### config.mk
export PLATFORM = ihp-sg13g2
export DESIGN_NAME = hazard_controller
export DESIGN_NICKNAME = d
export VERILOG_FILES = /design/src/rtl/hazard_controller.sv
export SDC_FILE = /design/constraint.sdc
export NUM_CORES = 1
export LEC_CHECK = 0
export BUFFER_PORTS_ARGS = -buffer_cell sg13g2_buf_2
export CORE_AREA = 35 35 98 101
export CTS_BUF_LIST = sg13g2_buf_4 sg13g2_buf_8 sg13g2_buf_16
export CTS_CLUSTER_SIZE = 7
export DETAILED_ROUTE_END_ITERATION = 12
export DIE_AREA = 0 0 133 136
export PLACE_DENSITY = 0.78
export SLEW_MARGIN = 0
export SYNTH_ARGS = -nofsm -noshare
export SYNTH_HDL_FRONTEND = slang
export SYNTH_SLANG_ARGS = --single-unit
export TNS_END_PERCENT = 10
### constraint.sdc
create_clock -name clk -period 0.9 [get_ports clk]
set_input_delay 0.09 -clock clk [delete_from_list [all_inputs] [get_ports clk]]
set_output_delay 0.09 -clock clk [all_outputs]
set_load 0.005 [all_outputs]
### src/rtl/hazard_controller.sv
// hazard_controller: RAW-stall and branch-flush sequencing for an in-order pipeline.
// Define HAZARD_PERF_CNT_EN to add saturating stall_cnt/flush_cnt outputs.
module hazard_controller #(
    parameter int selectionBits = 4
) (
    input  logic                     clk,
    input  logic                     rst,
    input  logic                     dec_valid,
    input  logic [selectionBits-1:0] dec_rsel1,
    input  logic [selectionBits-1:0] dec_rsel2,
    input  logic                     dec_use1,
    input  logic                     dec_use2,
    input  logic                     dec_wr,
    input  logic [selectionBits-1:0] dec_rd,
    input  logic                     dec_branch,
    input  logic                     mem_pc_wr,
    output logic                     pc_hold,
    output logic                     fd_hold,
    output logic                     fd_flush,
    output logic                     dx_bubble,
    output logic                     issue,
    output logic [1:0]               state
`ifdef HAZARD_PERF_CNT_EN
    ,
    output logic [15:0]              stall_cnt,
    output logic [15:0]              flush_cnt
`endif
);

    // Handshake: issue=1 means the decode instruction is accepted into execute at
    // this rising edge; while issue=0 with dec_valid=1 the instruction must be held.

    typedef enum logic [1:0] {
        RUN   = 2'd0,
        BR_W1 = 2'd1,
        BR_W2 = 2'd2
    } ctrlState_t;

    typedef struct packed {
        logic                     valid;
        logic [selectionBits-1:0] rd;
    } sbEntry_t;

    ctrlState_t curState;
    ctrlState_t nextState;
    sbEntry_t   sb [0:2];

    logic match1;
    logic match2;
    logic hazard;
    logic stallNow;
    logic issueRaw;
    logic pcHoldRaw;
    logic fdHoldRaw;
    logic fdFlushRaw;
    logic dxBubbleRaw;

    // sb2 still matters: the register file is written at the same edge it retires.
    always_comb begin
        match1 = 1'b0;
        match2 = 1'b0;
        for (int i = 0; i < 3; i++) begin
            if (sb[i].valid && (sb[i].rd == dec_rsel1)) match1 = 1'b1;
            if (sb[i].valid && (sb[i].rd == dec_rsel2)) match2 = 1'b1;
        end
    end

    assign hazard = dec_valid & ((dec_use1 & match1) | (dec_use2 & match2));

    always_ff @(posedge clk or negedge rst) begin
        if (!rst) begin
            curState <= RUN;
        end else begin
            curState <= nextState;
        end
    end

    always_comb begin
        nextState   = curState;
        stallNow    = 1'b0;
        issueRaw    = 1'b0;
        pcHoldRaw   = 1'b0;
        fdHoldRaw   = 1'b0;
        fdFlushRaw  = 1'b0;
        dxBubbleRaw = 1'b0;
        case (curState)
            RUN: begin
                if (hazard) begin
                    stallNow    = 1'b1;
                    pcHoldRaw   = 1'b1;
                    fdHoldRaw   = 1'b1;
                    dxBubbleRaw = 1'b1;
                end else if (dec_valid) begin
                    issueRaw = 1'b1;
                    if (dec_branch) begin
                        pcHoldRaw  = 1'b1;
                        fdFlushRaw = 1'b1;
                        nextState  = BR_W1;
                    end
                end
            end
            BR_W1: begin
                pcHoldRaw   = 1'b1;
                fdFlushRaw  = 1'b1;
                dxBubbleRaw = 1'b1;
                nextState   = BR_W2;
            end
            BR_W2: begin
                // Branch resolves in memory now; only a taken branch kills the fetched slot.
                dxBubbleRaw = 1'b1;
                fdFlushRaw  = mem_pc_wr;
                nextState   = RUN;
            end
            default: begin
                nextState = RUN;
            end
        endcase
    end

    // Outputs are forced quiet while reset is held, whatever the inputs do.
    assign issue     = rst & issueRaw;
    assign pc_hold   = rst & pcHoldRaw;
    assign fd_flush  = rst & fdFlushRaw;
    assign fd_hold   = rst & fdHoldRaw & ~fdFlushRaw;
    assign dx_bubble = rst & dxBubbleRaw;
    assign state     = curState;

    always_ff @(posedge clk or negedge rst) begin
        if (!rst) begin
            for (int i = 0; i < 3; i++) begin
                sb[i] <= '0;
            end
        end else begin
            sb[2] <= sb[1];
            sb[1] <= sb[0];
            sb[0] <= '{valid: issue & dec_wr, rd: dec_rd};
        end
    end

`ifdef HAZARD_PERF_CNT_EN
    always_ff @(posedge clk or negedge rst) begin
        if (!rst) begin
            stall_cnt <= '0;
            flush_cnt <= '0;
        end else begin
            if (stallNow && (stall_cnt != 16'hFFFF)) stall_cnt <= stall_cnt + 16'd1;
            if (fd_flush && (flush_cnt != 16'hFFFF)) flush_cnt <= flush_cnt + 16'd1;
        end
    end
`endif

endmodule

-- After elaboration in Yosys (flattened, before gate mapping)
Cells that the tools add are included.
- word-level logic and storage cells: 61
- output and inout port bits: 7
- register bits: 17
- reductions and logical operators: 9
- equality and inequality tests: 11
- mux-type cells: 22
- bitwise logic cells: 12
- operator list (kind ; number):
    $eq A4 B4 Y1 ; 6
    $mux W1 ; 15
    $and A1 B1 Y1 ; 10
    $logic_and A1 B1 Y1 ; 6
    $mux W2 ; 3
    $ne A2 B2 Y1 const B ; 3
    $pmux W1 S2 ; 2
    $pmux W2 S2 ; 1
    $pmux W1 S3 ; 1
    $reduce_and A3 Y1 ; 1
    $eq A2 B1 Y1 const B ; 1
    $eq A2 B2 Y1 const B ; 1
    $logic_not A2 Y1 ; 1
    $reduce_or A2 Y1 ; 1
    $not A1 Y1 ; 1
    $or A1 B1 Y1 ; 1

-- Depth between registers and ports, before layout
Gate-level depths: netlist of run 1.
- depth in word-level cells: 12
- gate-level depth with buffers: 5
- depth with buffers taken out: 5

-- Least setup slack after synthesis of run 1
No wires, ideal clock.
- path kind: register to register
- start: register sb[11] (netlist name)
- end: register curState[0] (netlist: state[0])
- arrival time: 771 ps
- period minus slack after synthesis: 891 ps
- buffers on the path: 0
- cell stages (with the launch flop): 6
- setup slack: 9 ps
- path through: dfrbpq_1 xor2_1 nor3_2 a22oi_1 and3_2 and4_1
- longest elaborated chain between the ends: 10
- ends and longest elaborated chain (element ; line ; source):
    start: declaration ; 46 ; sbEntry_t sb [0:2];
    $eq A4 B4 Y1 (on tied branches) ; 63, 64 ;
    $logic_and A1 B1 Y1 (on tied branches) ; 63, 64 ;
    $mux W1 (on tied branches) (3 in a row) ; 63, 64 ;
    $and A1 B1 Y1 ; 68 ; assign hazard = dec_valid & ((dec_use1 & match1) | (dec_use2 & match2));
    $or A1 B1 Y1 * ; 68 ;
    $and A1 B1 Y1 * ; 68 ;
    $ne A2 B2 Y1 (no line) * ; -- ;
    $reduce_and A3 Y1 (no line) * ; -- ;
    end signal: assignment ; 74 ; curState <= nextState;
    end: declaration ; 44 ; ctrlState_t curState;
Mark *: on every way between the ends. The rest lies on a longest branch, timed or not.
A chain may end at the register's enable or synchronous reset.

-- Worst setup path after layout of run 1
- start: register sb[7] (netlist name)
- end: output port fd_flush
- longest elaborated chain between the ends: 10
- ends and longest elaborated chain (element ; line ; source):
    $eq A4 B4 Y1 (on tied branches) ; 63, 64 ;
    $logic_and A1 B1 Y1 (on tied branches) ; 63, 64 ;
    $mux W1 (on tied branches) (2 in a row) ; 63, 64 ;
    $and A1 B1 Y1 ; 68 ;
    $or A1 B1 Y1 * ; 68 ;
    $and A1 B1 Y1 * ; 68 ;
    $mux W1 * ; 88 ; if (hazard) begin
    $pmux W1 S3 * ; 86 ; case (curState)
    $and A1 B1 Y1 * ; 123 ; assign fd_flush = rst & fdFlushRaw;
    end: declaration ; 19 ; output logic fd_flush,
Marked as above.

==> impl_metrics.py, run 1 <==
metrics = {
    "power_and_ir_drop": {
        "ir_drop_mv": 7.438,
        "power.density_nw_per_um2": 821.0,
        "power_leakage_nw": 127.1,
    },
    "drt": {
        "drc": 0,
        "dr.pass1.iters": 4,
        "wl_per_cell_um": 27.65,
        "drtAntennaViolNets": 0,
        "wirelength_mm": 3.290,
        "drt_iter0_markers": 21,
        "num_vias": 673,
        "dr_wl_metal3_mm": 1.297,
        "wl_metal4_um": 36,
        "wl_metal2_mm": 1.956,
        "vias_per_cell": 5.655,
    },
    "synthesis": {
        "synthesis.area_um2": 1530,
        "synth_top_area_frac": 0.5445,
        "synth_xor_area_frac": 0.2278,
        "syn_nets": 96,
        "syn_area_per_cell_um2": 20.13,
        "ys_top_cells_by_area": "dfrbpq_1 54%, xor2_1 17%, xnor2_1 5.7%",
        "synth_compound_area_frac": 0.05687,
        "synth_comb_area_leader": "XOR/XNOR gates",
        "synth_seq_cells": 17,
        "ys_warn_count": 1,
        "synth_cell_types": 17,
        "seq_area_frac_synth": 0.5445,
        "yosys.area_share.simple": 0.1673,
        "netlist_instances": 76,
        "yosys.area.top_type": "dfrbpq_1",
        "synthMuxAreaShare": 0,
    },
    "timing": {
        "min_period_ns": 1.162,
        "worstMarginPinSlew_ns": 0.2223,
        "setup_ws_ns": -0.2621,
        "drv_fanout": 0,
        "fmax_mhz": 860.5,
        "setup_viol": 7,
        "rsz0062_at_grt": "true",
        "slew_viol_final": 0,
        "period_share": 1.291,
        "timing.slew.headroom": 0.9113,
        "finClkSkew_ns": 0.001985,
        "finalHoldViolations": 0,
    },
    "setup_path": {
        "end_kind": "primary output",
        "worstPathRequired_ns": 0.81,
        "cp-start-kind": "register",
        "cp.arrival_ns": 1.07,
        "critical_path_class": "register to primary output",
        "r2r_cells": 5,
        "path_max_fanout": 3,
    },
    "placed_design": {
        "dp_slack_ns": -0.08711,
        "place_area_um2": 1794,
        "gp_congestion": 0.4713,
        "port_buffers": 26,
        "dp_hpwl_mm": 2.757,
    },
    "floorplan": {
        "die_x_um": 133,
        "io_pins": 27,
        "coreArea_um2": 3803,
        "num_rows": 16,
        "initial_core_util": 0.4022,
        "die_h_um": 136,
        "dieArea_um2": 18090,
        "tap_cells": 0,
    },
    "layout": {
        "layout_common_cells": "26 x buf_2, 18 x xor2_1, 10 x dfrbpq_2, 7 x dfrbpq_1",
        "nets": 138,
        "postLayoutCellArea_um2": 1996,
        "area_growth_pct": 30.49,
        "drive_gt1_frac": 0.3866,
        "final_util": 0.5248,
        "mostFrequentLayoutCell": "buf_2",
        "insertedDiodeCount": 0,
    },
    "global_route": {
        "grt_use_total": 0.02491,
        "grt_start_max_net_pins": 9,
        "first_global_vias": 680,
        "antenna_found_initial": 0,
        "grt_pass1_wl_mm": 4.687,
        "grt_overflow": 0,
    },
    "clocking": {
        "clock_sinks": 17,
        "clockBufferDepth": 2,
        "h-tree-depth": 2,
        "cts_buffers": 5,
        "cts_tree": "built",
        "cts-root-buf": "buf_4",
        "path_clk_slew_ns": 0.04,
        "clock_latency_ns": 0.18,
    },
    "outcome": {
        "violations": "setup timing",
        "status": "finished, violations left",
    },
    "hold_path": {
        "whs_path_depth": 3,
        "hold_path.class": "input pin to register",
    },
    "job": {
        "maxCapViolCount": 0,
    },
}
==> sequential cells by signal, indices dropped and copies added (netlist names) <==
name,count
sb,15
state,2
==> worst max-delay path, stage by stage, from the launching register on <==
cell	delay, ns
dfrbpq_2	0.20
xor2_1	0.13
nor3_2	0.06
a22oi_1	0.12
nand3_1	0.17
a21oi_1	0.11
buf_2	0.10
==> cell usage after synthesis <==
cell type  number
nor3_2          1
and2_1          1
nand3_1         2
xor2_1         18
and3_2          1
and3_1          6
o21ai_1         4
a21oi_1         2
inv_1           1
nor3_1          6
a22oi_1         3
nor2b_1         2
and4_1          1
xnor2_1         6
nand2_1         1
nor2_1          4
dfrbpq_1       17
==> cell families after synthesis <==
group,Yosys count
and+or+nand+nor,25
xor gates and xnor gates,24
DFF,17
AOI/OAI and AO/OA,9
buffers and inverters,1
==> repair_timing <==
item                       CTS  global route
hold buffers                 4             0
setup endpoints to repair    7             7
hold endpoints to repair     4             0
setup buffers                1             0
gates cloned                 0             0
resized for setup            9             4
pin swaps                   10            11
==> metrics by stage <==
step,hold slack [ns],std cells,total power (W),setup TNS [ns]
finish,0.05939,119,0.001639,-1.254
global route,0.05517,119,0.001695,-1.621
CTS,0.05357,119,0.001643,-1.252
detailed placement,0.1815,106,0.001233,-0.3548
global placement,0.1815,106,0.001230,-0.2255
floorplan,0.1222,76,0.001147,0
==> cell type report <==
type                            count  area (um^2)
Sequential cell                    17        851.0
Clock buffer                        5        72.58
Clock inverter                      3        16.33
Multi-Input combinational cell     58        713.1
Inverter                            1        5.443
Fill cell                         206         1807
Timing Repair Buffer               35        337.5
==> where the power goes <==
group	total (W)	internal (W)	switching, W
Combinational	0.000178	0.0000961	0.0000818
Sequential	0.00108	0.00105	0.0000216
Clock	0.000386	0.000214	0.000172
Total	0.00164	0.00136	0.000275
==> final timing paths <==
path                             startpoint              endpoint  slack (ns)
hold reg to reg            sb[14]$_DFF_PN0_       sb[9]$_DFF_PN0_        0.23
min in group asynchronous               rst       sb[6]$_DFF_PN0_        0.13
setup / recovery            sb[7]$_DFF_PN0_              fd_flush       -0.26
max in group asynchronous               rst       sb[2]$_DFF_PN0_        0.47
hold / removal                       dec_wr      sb[14]$_DFF_PN0_        0.06
setup reg to reg            sb[7]$_DFF_PN0_  state[0]$_DFFE_PN0P_       -0.05
==> per-layer routing <==
metal | GRT usage | up-vias | part of all wire
Metal2 | 0.06643 | 307 | 0.59
Metal4 | 0 | 0 | 0.011
Metal1 | - | 360 | -
Metal3 | 0.03674 | 6 | 0.39
Metal5 | 0 | - | 0
(Power assumes the default switching activity.)
==> run 2, diff against run 1 <==
Settings changed: PLACE_DENSITY 0.78 to 0.75.
Clock period 0.9 ns to 1.1 ns, I/O delays scaled along.
==> run 2 against run 1 <==
  * The run still ends with setup timing unresolved
  * Largest cell class unchanged
  * First-iteration DRC count rose by 14%
  * Register-to-register slack improved by 0.17 ns
  * Critical path depth did not move
  * Clock power fell by 17%
  * Count of clock-buffer cells in the layout did not move
  * Sequential power fell by 19%
  * Cell count fell by 1.7%
  * Global-route usage barely moved
  * Routed wire length fell by 0.18%
==> impl_metrics.py, run 2 (same netlist as run 1, synthesis figures left out) <==
metrics = {
    "timing": {
        "drv_fanout": 0,
        "period_share": 1.072,
        "fmax_mhz": 848.0,
        "min_period_ns": 1.179,
        "setup_ws_ns": -0.07922,
        "finalHoldViolations": 0,
        "finClkSkew_ns": 0.001827,
        "rsz0062_at_grt": "true",
        "whs_ns": 0.07040,
        "timing.slew.headroom": 0.9138,
        "setup_viol": 5,
        "worstMarginPinSlew_ns": 0.2162,
        "slew_viol_final": 0,
    },
    "floorplan": {
        "die_x_um": 133,
        "initial_core_util": 0.4022,
        "dieArea_um2": 18090,
        "io_pins": 27,
        "num_rows": 16,
        "tap_cells": 0,
        "coreArea_um2": 3803,
        "die_h_um": 136,
    },
    "setup_path": {
        "path_max_fanout": 4,
        "cp-start-kind": "register",
        "r2r_end": "sb[14]$_DFF_PN0_",
        "cp.arrival_ns": 1.07,
        "end_kind": "primary output",
        "cpPeakStageDelay_ns": 0.19,
        "timing.rr.start": "sb[13]$_DFF_PN0_",
        "critical_path_class": "register to primary output",
        "slowest_stage": "dfrbpq_1",
        "rrSetupSlack_ns": 0.12,
        "cp_cell_sequence": "xor2_1 -> nor3_1 -> a22oi_1 -> and3_2 -> o21ai_1 -> buf_2",
        "r2r_cells": 6,
        "worstPathRequired_ns": 0.99,
    },
    "layout": {
        "regArea_um2": 847.3,
        "postLayoutCellArea_um2": 1963,
        "final_util": 0.5162,
        "fillers": 224,
        "finalNonFillerCells": 117,
        "drive_gt1_frac": 0.3590,
        "area_growth_pct": 28.35,
        "insertedDiodeCount": 0,
        "layout_common_cells": "26 x buf_2, 18 x xor2_1, 9 x dfrbpq_1, 8 x dfrbpq_2",
        "multi_input_area_um2": 698.5,
        "largest_register_ffs": 15,
        "nets": 136,
        "regMostFlops": "sb",
        "mostFrequentLayoutCell": "buf_2",
    },
    "drt": {
        "wl_per_cell_um": 28.07,
        "dr_wl_metal3_mm": 1.305,
        "vias_per_cell": 5.316,
        "wl_metal2_mm": 1.969,
        "wirelength_mm": 3.284,
        "drt_iter0_markers": 24,
        "drc": 0,
        "dr.pass1.iters": 2,
        "wl_metal4_um": 10,
        "num_vias": 622,
        "drtAntennaViolNets": 0,
    },
    "hold_path": {
        "hp-start": "dec_wr",
        "worstHoldEndpoint": "sb[14]$_DFF_PN0_",
        "hold_path.class": "input pin to register",
        "whs_path_depth": 3,
    },
    "global_route": {
        "grt_pass1_wl_mm": 4.651,
        "first_global_vias": 680,
        "grt_use_total": 0.02524,
        "grt_start_max_net_pins": 9,
        "antenna_found_initial": 0,
        "grt_overflow": 0,
    },
    "placed_design": {
        "gp_congestion": 0.4819,
        "place_area_um2": 1780,
        "port_buffers": 26,
        "dp.cells": 104,
        "dp_hpwl_mm": 2.779,
    },
    "clocking": {
        "cts-root-buf": "buf_4",
        "clock_latency_ns": 0.18,
        "h-tree-depth": 2,
        "cts_buffers": 5,
        "cts_tree": "built",
        "path_clk_slew_ns": 0.04,
        "clock_sinks": 17,
        "clockBufferDepth": 2,
    },
    "job": {
        "maxCapViolCount": 0,
    },
    "power_and_ir_drop": {
        "ir_drop_mv": 3.081,
        "power_leakage_nw": 125.4,
        "power.density_nw_per_um2": 681.0,
    },
    "outcome": {
        "status": "finished, violations left",
        "violations": "setup timing",
    },
}
==> run 2: changes by cell type in the layout (fill, tap and decap cells not counted) <==
cell / delta
nor3_2: -2
dfrbpq_1: +2
dfrbpq_2: -2
nor3_1: +2
buf_1: -2
==> run 2: through the flow <==
stage | setup WS (ns) | setup TNS [ns] | total power [W]
2_1_floorplan | 0.2094 | 0 | 0.0009384
3_3_place_gp | 0.1166 | 0 | 0.001004
3_5_place_dp | 0.09058 | 0 | 0.001007
4_1_cts | -0.07982 | -0.3167 | 0.001336
5_1_grt | -0.1570 | -0.6659 | 0.001382
6_report | -0.07922 | -0.3235 | 0.001337
==> run 2: cell type report <==
| type | count | area share |
|---|---|---|
| Clock buffer | 5 | 0.03697 |
| Clock inverter | 3 | 0.008318 |
| Inverter | 1 | 0.002773 |
| Multi-Input combinational cell | 58 | 0.3558 |
| Sequential cell | 17 | 0.4316 |
| Timing Repair Buffer | 33 | 0.1645 |
==> run 2: how the worst max path moves through the flow <==
stage / from / end / slack, ns / cells past startpoint
global placement: sb[6]$_DFF_PN0_ / fd_flush / 0.12 / 6
global route: sb[5]$_DFF_PN0_ / fd_flush / -0.16 / 6
finish: sb[0]$_DFF_PN0_ / pc_hold / -0.08 / 6
detailed placement: sb[6]$_DFF_PN0_ / fd_flush / 0.09 / 6
CTS: sb[7]$_DFF_PN0_ / pc_hold / -0.08 / 6
floorplan: sb[11]$_DFF_PN0_ / state[0]$_DFFE_PN0P_ / 0.21 / 5
==> run 2: where the power goes <==
group	internal (W)	switching (W)
Combinational	0.0000758	0.0000635
Sequential	0.000860	0.0000171
Clock	0.000175	0.000146
Total	0.00111	0.000226
==> run 2: critical path: cells and delay by family (launching register included) <==
family / cells / cell delay (ns)
and+or+nand+nor: 2 / 0.26
AOI/OAI and AO/OA: 2 / 0.21
DFF: 1 / 0.19
xor gates and xnor gates: 1 / 0.11
buffers and inverters: 1 / 0.11
==> run 2: metal layers <==
metal	GRT usage	part of all wire
Metal4	0	0.0030
Metal2	0.06466	0.60
Metal5	0	0
Metal3	0.03928	0.40
==> run 2: repair_timing <==
action | 4_1_cts | 5_1_grt
pin swaps | 8 | 4
setup buffers | 0 | 1
hold endpoints to repair | 0 | 4
setup endpoints to repair | 5 | 5
hold buffers | 0 | 4
gates resized for setup | 6 | 3
gates cloned | 0 | 0
==> run 3, diff against run 2 <==
Settings changed: ABC_AREA from default to 1, CORE_AREA 35 35 98 101 to default, CORE_MARGIN from default to 35, CORE_UTILIZATION from default to 40, DIE_AREA 0 0 133 136 to default.
==> run 3 against run 2 <==
  * Setup slack lost 0.0017 ns
  * Maximum frequency shrank 0.14%
  * Hold slack gained 0.0012 ns
  * Register-to-register slack gained 0.02 ns
  * Routed wire length grew 9.5%
  * Global-route usage grew 0.30 points
  * Combinational power grew 11%
  * First-iteration DRC count is the same
  * The flow still finishes with violations (setup timing)
  * Cell count grew 40%
  * Utilization grew 3.7 points
  * Count of clock-buffer cells in the layout is the same
  * Critical endpoint is now dx_bubble
==> impl_metrics.py, run 3 <==
metrics = {
    "synthesis": {
        "seq_area_frac_synth": 0.4782,
        "synthTopCellsByCount": "21 x nor2_1, 19 x nand2_1, 17 x dfrbpq_1",
        "syn_area_per_cell_um2": 14.16,
        "synth_cell_types": 19,
        "ys_top_cells_by_area": "dfrbpq_1 48%, nor2_1 8.8%, nand2_1 7.9%",
        "yosys.area.top_type": "dfrbpq_1",
        "synth_flop_cell": "dfrbpq_1",
        "netlist_instances": 123,
        "synth_top_area_frac": 0.4782,
        "synthesis.area_um2": 1742,
        "synth_seq_cells": 17,
        "ys_warn_count": 1,
        "synthMostInstantiatedCell": "nor2_1",
        "syn_nets": 143,
    },
    "floorplan": {
        "dieArea_um2": 18490,
        "tap_cells": 0,
        "die_h_um": 136.0,
        "coreArea_um2": 3977,
        "io_pins": 27,
        "num_rows": 16,
        "initial_core_util": 0.4380,
        "die_x_um": 136.0,
    },
    "placed_design": {
        "dp.cells": 151,
        "place_area_um2": 1992,
        "dp_hpwl_mm": 3.013,
        "dp_slack_ns": 0.05215,
        "port_buffers": 26,
        "gp_congestion": 0.5429,
    },
    "setup_path": {
        "critical_path_class": "register to primary output",
        "path_max_fanout": 3,
        "worstPathRequired_ns": 0.99,
        "r2r_end": "state[0]$_DFFE_PN0P_",
        "r2r_cells": 10,
        "timing.rr.start": "sb[6]$_DFF_PN0_",
        "rrSetupSlack_ns": 0.14,
        "end_kind": "primary output",
        "cp.arrival_ns": 1.07,
        "cp-start-kind": "register",
    },
    "drt": {
        "wl_per_cell_um": 21.92,
        "dr.pass1.iters": 4,
        "drt_iter0_markers": 24,
        "drtAntennaViolNets": 0,
        "wirelength_mm": 3.595,
        "num_vias": 828,
        "vias_per_cell": 5.049,
        "dr_wl_metal3_mm": 1.794,
        "wl_metal4_um": 39,
        "wl_metal2_mm": 1.762,
        "drc": 0,
    },
    "layout": {
        "finalNonFillerCells": 164,
        "mostFrequentLayoutCell": "buf_2",
        "largest_register_ffs": 15,
        "area_growth_pct": 26.35,
        "insertedDiodeCount": 0,
        "regMostFlops": "sb",
        "nets": 183,
        "postLayoutCellArea_um2": 2201,
        "drive_gt1_frac": 0.4085,
        "layout_common_cells": "26 x buf_2, 19 x nor2_1, 17 x nand2_1, 13 x inv_1, 11 x dfrbpq_2",
    },
    "clocking": {
        "cts-root-buf": "buf_4",
        "clock_latency_ns": 0.19,
        "clock_sinks": 17,
        "cts_tree": "built",
        "h-tree-depth": 2,
        "cts_buffers": 5,
        "clockBufferDepth": 2,
        "path_clk_slew_ns": 0.04,
    },
    "global_route": {
        "grt_pass1_wl_mm": 5.436,
        "grt_use_total": 0.02824,
        "antenna_found_initial": 0,
        "grt_start_max_net_pins": 9,
        "first_global_vias": 848,
        "grt_overflow": 0,
    },
    "hold_path": {
        "whs_path_depth": 2,
        "hp-start": "dec_wr",
        "worstHoldEndpoint": "sb[14]$_DFF_PN0_",
        "hold_path.class": "input pin to register",
    },
    "timing": {
        "setup_viol": 5,
        "finClkSkew_ns": 0.002881,
        "drv_fanout": 0,
        "tns_ns": -0.2601,
        "min_period_ns": 1.181,
        "fmax_mhz": 846.8,
        "setup_ws_ns": -0.08089,
        "worstMarginPinSlew_ns": 0.2062,
        "rsz0062_at_grt": "true",
        "timing.slew.headroom": 0.9178,
        "slew_viol_final": 0,
        "period_share": 1.074,
        "finalHoldViolations": 0,
    },
    "outcome": {
        "violations": "setup timing",
        "status": "finished, violations left",
    },
    "power_and_ir_drop": {
        "fin_total_pwr_w": 0.001360,
        "power.density_nw_per_um2": 617.9,
        "ir_drop_mv": 5.971,
        "power_leakage_nw": 123.2,
    },
    "job": {
        "maxCapViolCount": 0,
    },
}
run 3: cell types whose count changed after synthesis, moves of 4 or more:
cell,previous run,this run
nand2_1,1,19
nand3_1,2,6
inv_2,0,8
nor2_2,0,4
nor2_1,4,21
xor2_1,18,5
and3_1,6,0
inv_1,1,10
run 3: repair_timing:
item / 4_1_cts / 5_1_grt
pin swaps: 4 / 3
hold buffers: 0 / 4
endpoints found under the hold margin: 0 / 4
setup buffers: 1 / 0
gates resized for setup: 11 / 6
endpoints found under the setup margin: 5 / 5
run 3: cells by family after synthesis:
kind of cell,synth area share
xor+xnor,0.06667
simple gates,0.3011
flops,0.4782
compound gates,0.07077
buf+inv,0.08334
run 3: critical path, cell delays in order, from the launching register on:
cell      delay [ns]
dfrbpq_2        0.20
xnor2_1         0.10
nand2_1         0.06
nor2b_1         0.07
nand2_1         0.07
nand3_1         0.06
nand2_2         0.06
nand2_2         0.05
nand2_2         0.07
o21ai_1         0.05
buf_2           0.10
run 3: metal layers:
| layer | up-vias | global-route usage | part of all wire |
|---|---|---|---|
| Metal1 | 472 | - | - |
| Metal2 | 346 | 0.06476 | 0.49 |
| Metal3 | 10 | 0.04964 | 0.50 |
| Metal4 | 0 | 0 | 0.011 |
| Metal5 | - | 0 | 0 |
run 3: power by group:
part | total [W] | internal [W] | switching [W]
Clock | 0.000326 | 0.000175 | 0.000151
Combinational | 0.000154 | 0.0000772 | 0.0000772
Sequential | 0.000879 | 0.000862 | 0.0000167
Total | 0.00136 | 0.00111 | 0.000245
run 3: how the worst max path moves through the flow:
stage | slack (ns) | from | end
after floorplan | 0.26 | sb[6]$_DFF_PN0_ | sb[14]$_DFF_PN0_
after global placement | 0.09 | sb[6]$_DFF_PN0_ | fd_flush
after detailed placement | 0.05 | sb[10]$_DFF_PN0_ | dx_bubble
after CTS | -0.09 | sb[10]$_DFF_PN0_ | dx_bubble
after global routing | -0.18 | sb[12]$_DFF_PN0_ | fd_flush
final | -0.08 | sb[10]$_DFF_PN0_ | dx_bubble
run 3: final cells by class:
cell class              count  area, um^2
repair buffers             33       323.0
clock inverters             3       16.33
flip-flops and latches     17       852.8
fillers                   232        1776
clock buffers               5       72.58
multi-input cells          85       791.1
inverters                  21       145.2
run 3: stage by stage:
step / hold slack, ns / utilization
floorplan: 0.1422 / -
global placement: 0.2017 / 0.5009
detailed placement: 0.2020 / 0.5009
CTS: 0.001389 / 0.5315
global route: 0.06245 / 0.5534
finish: 0.07160 / 0.5534
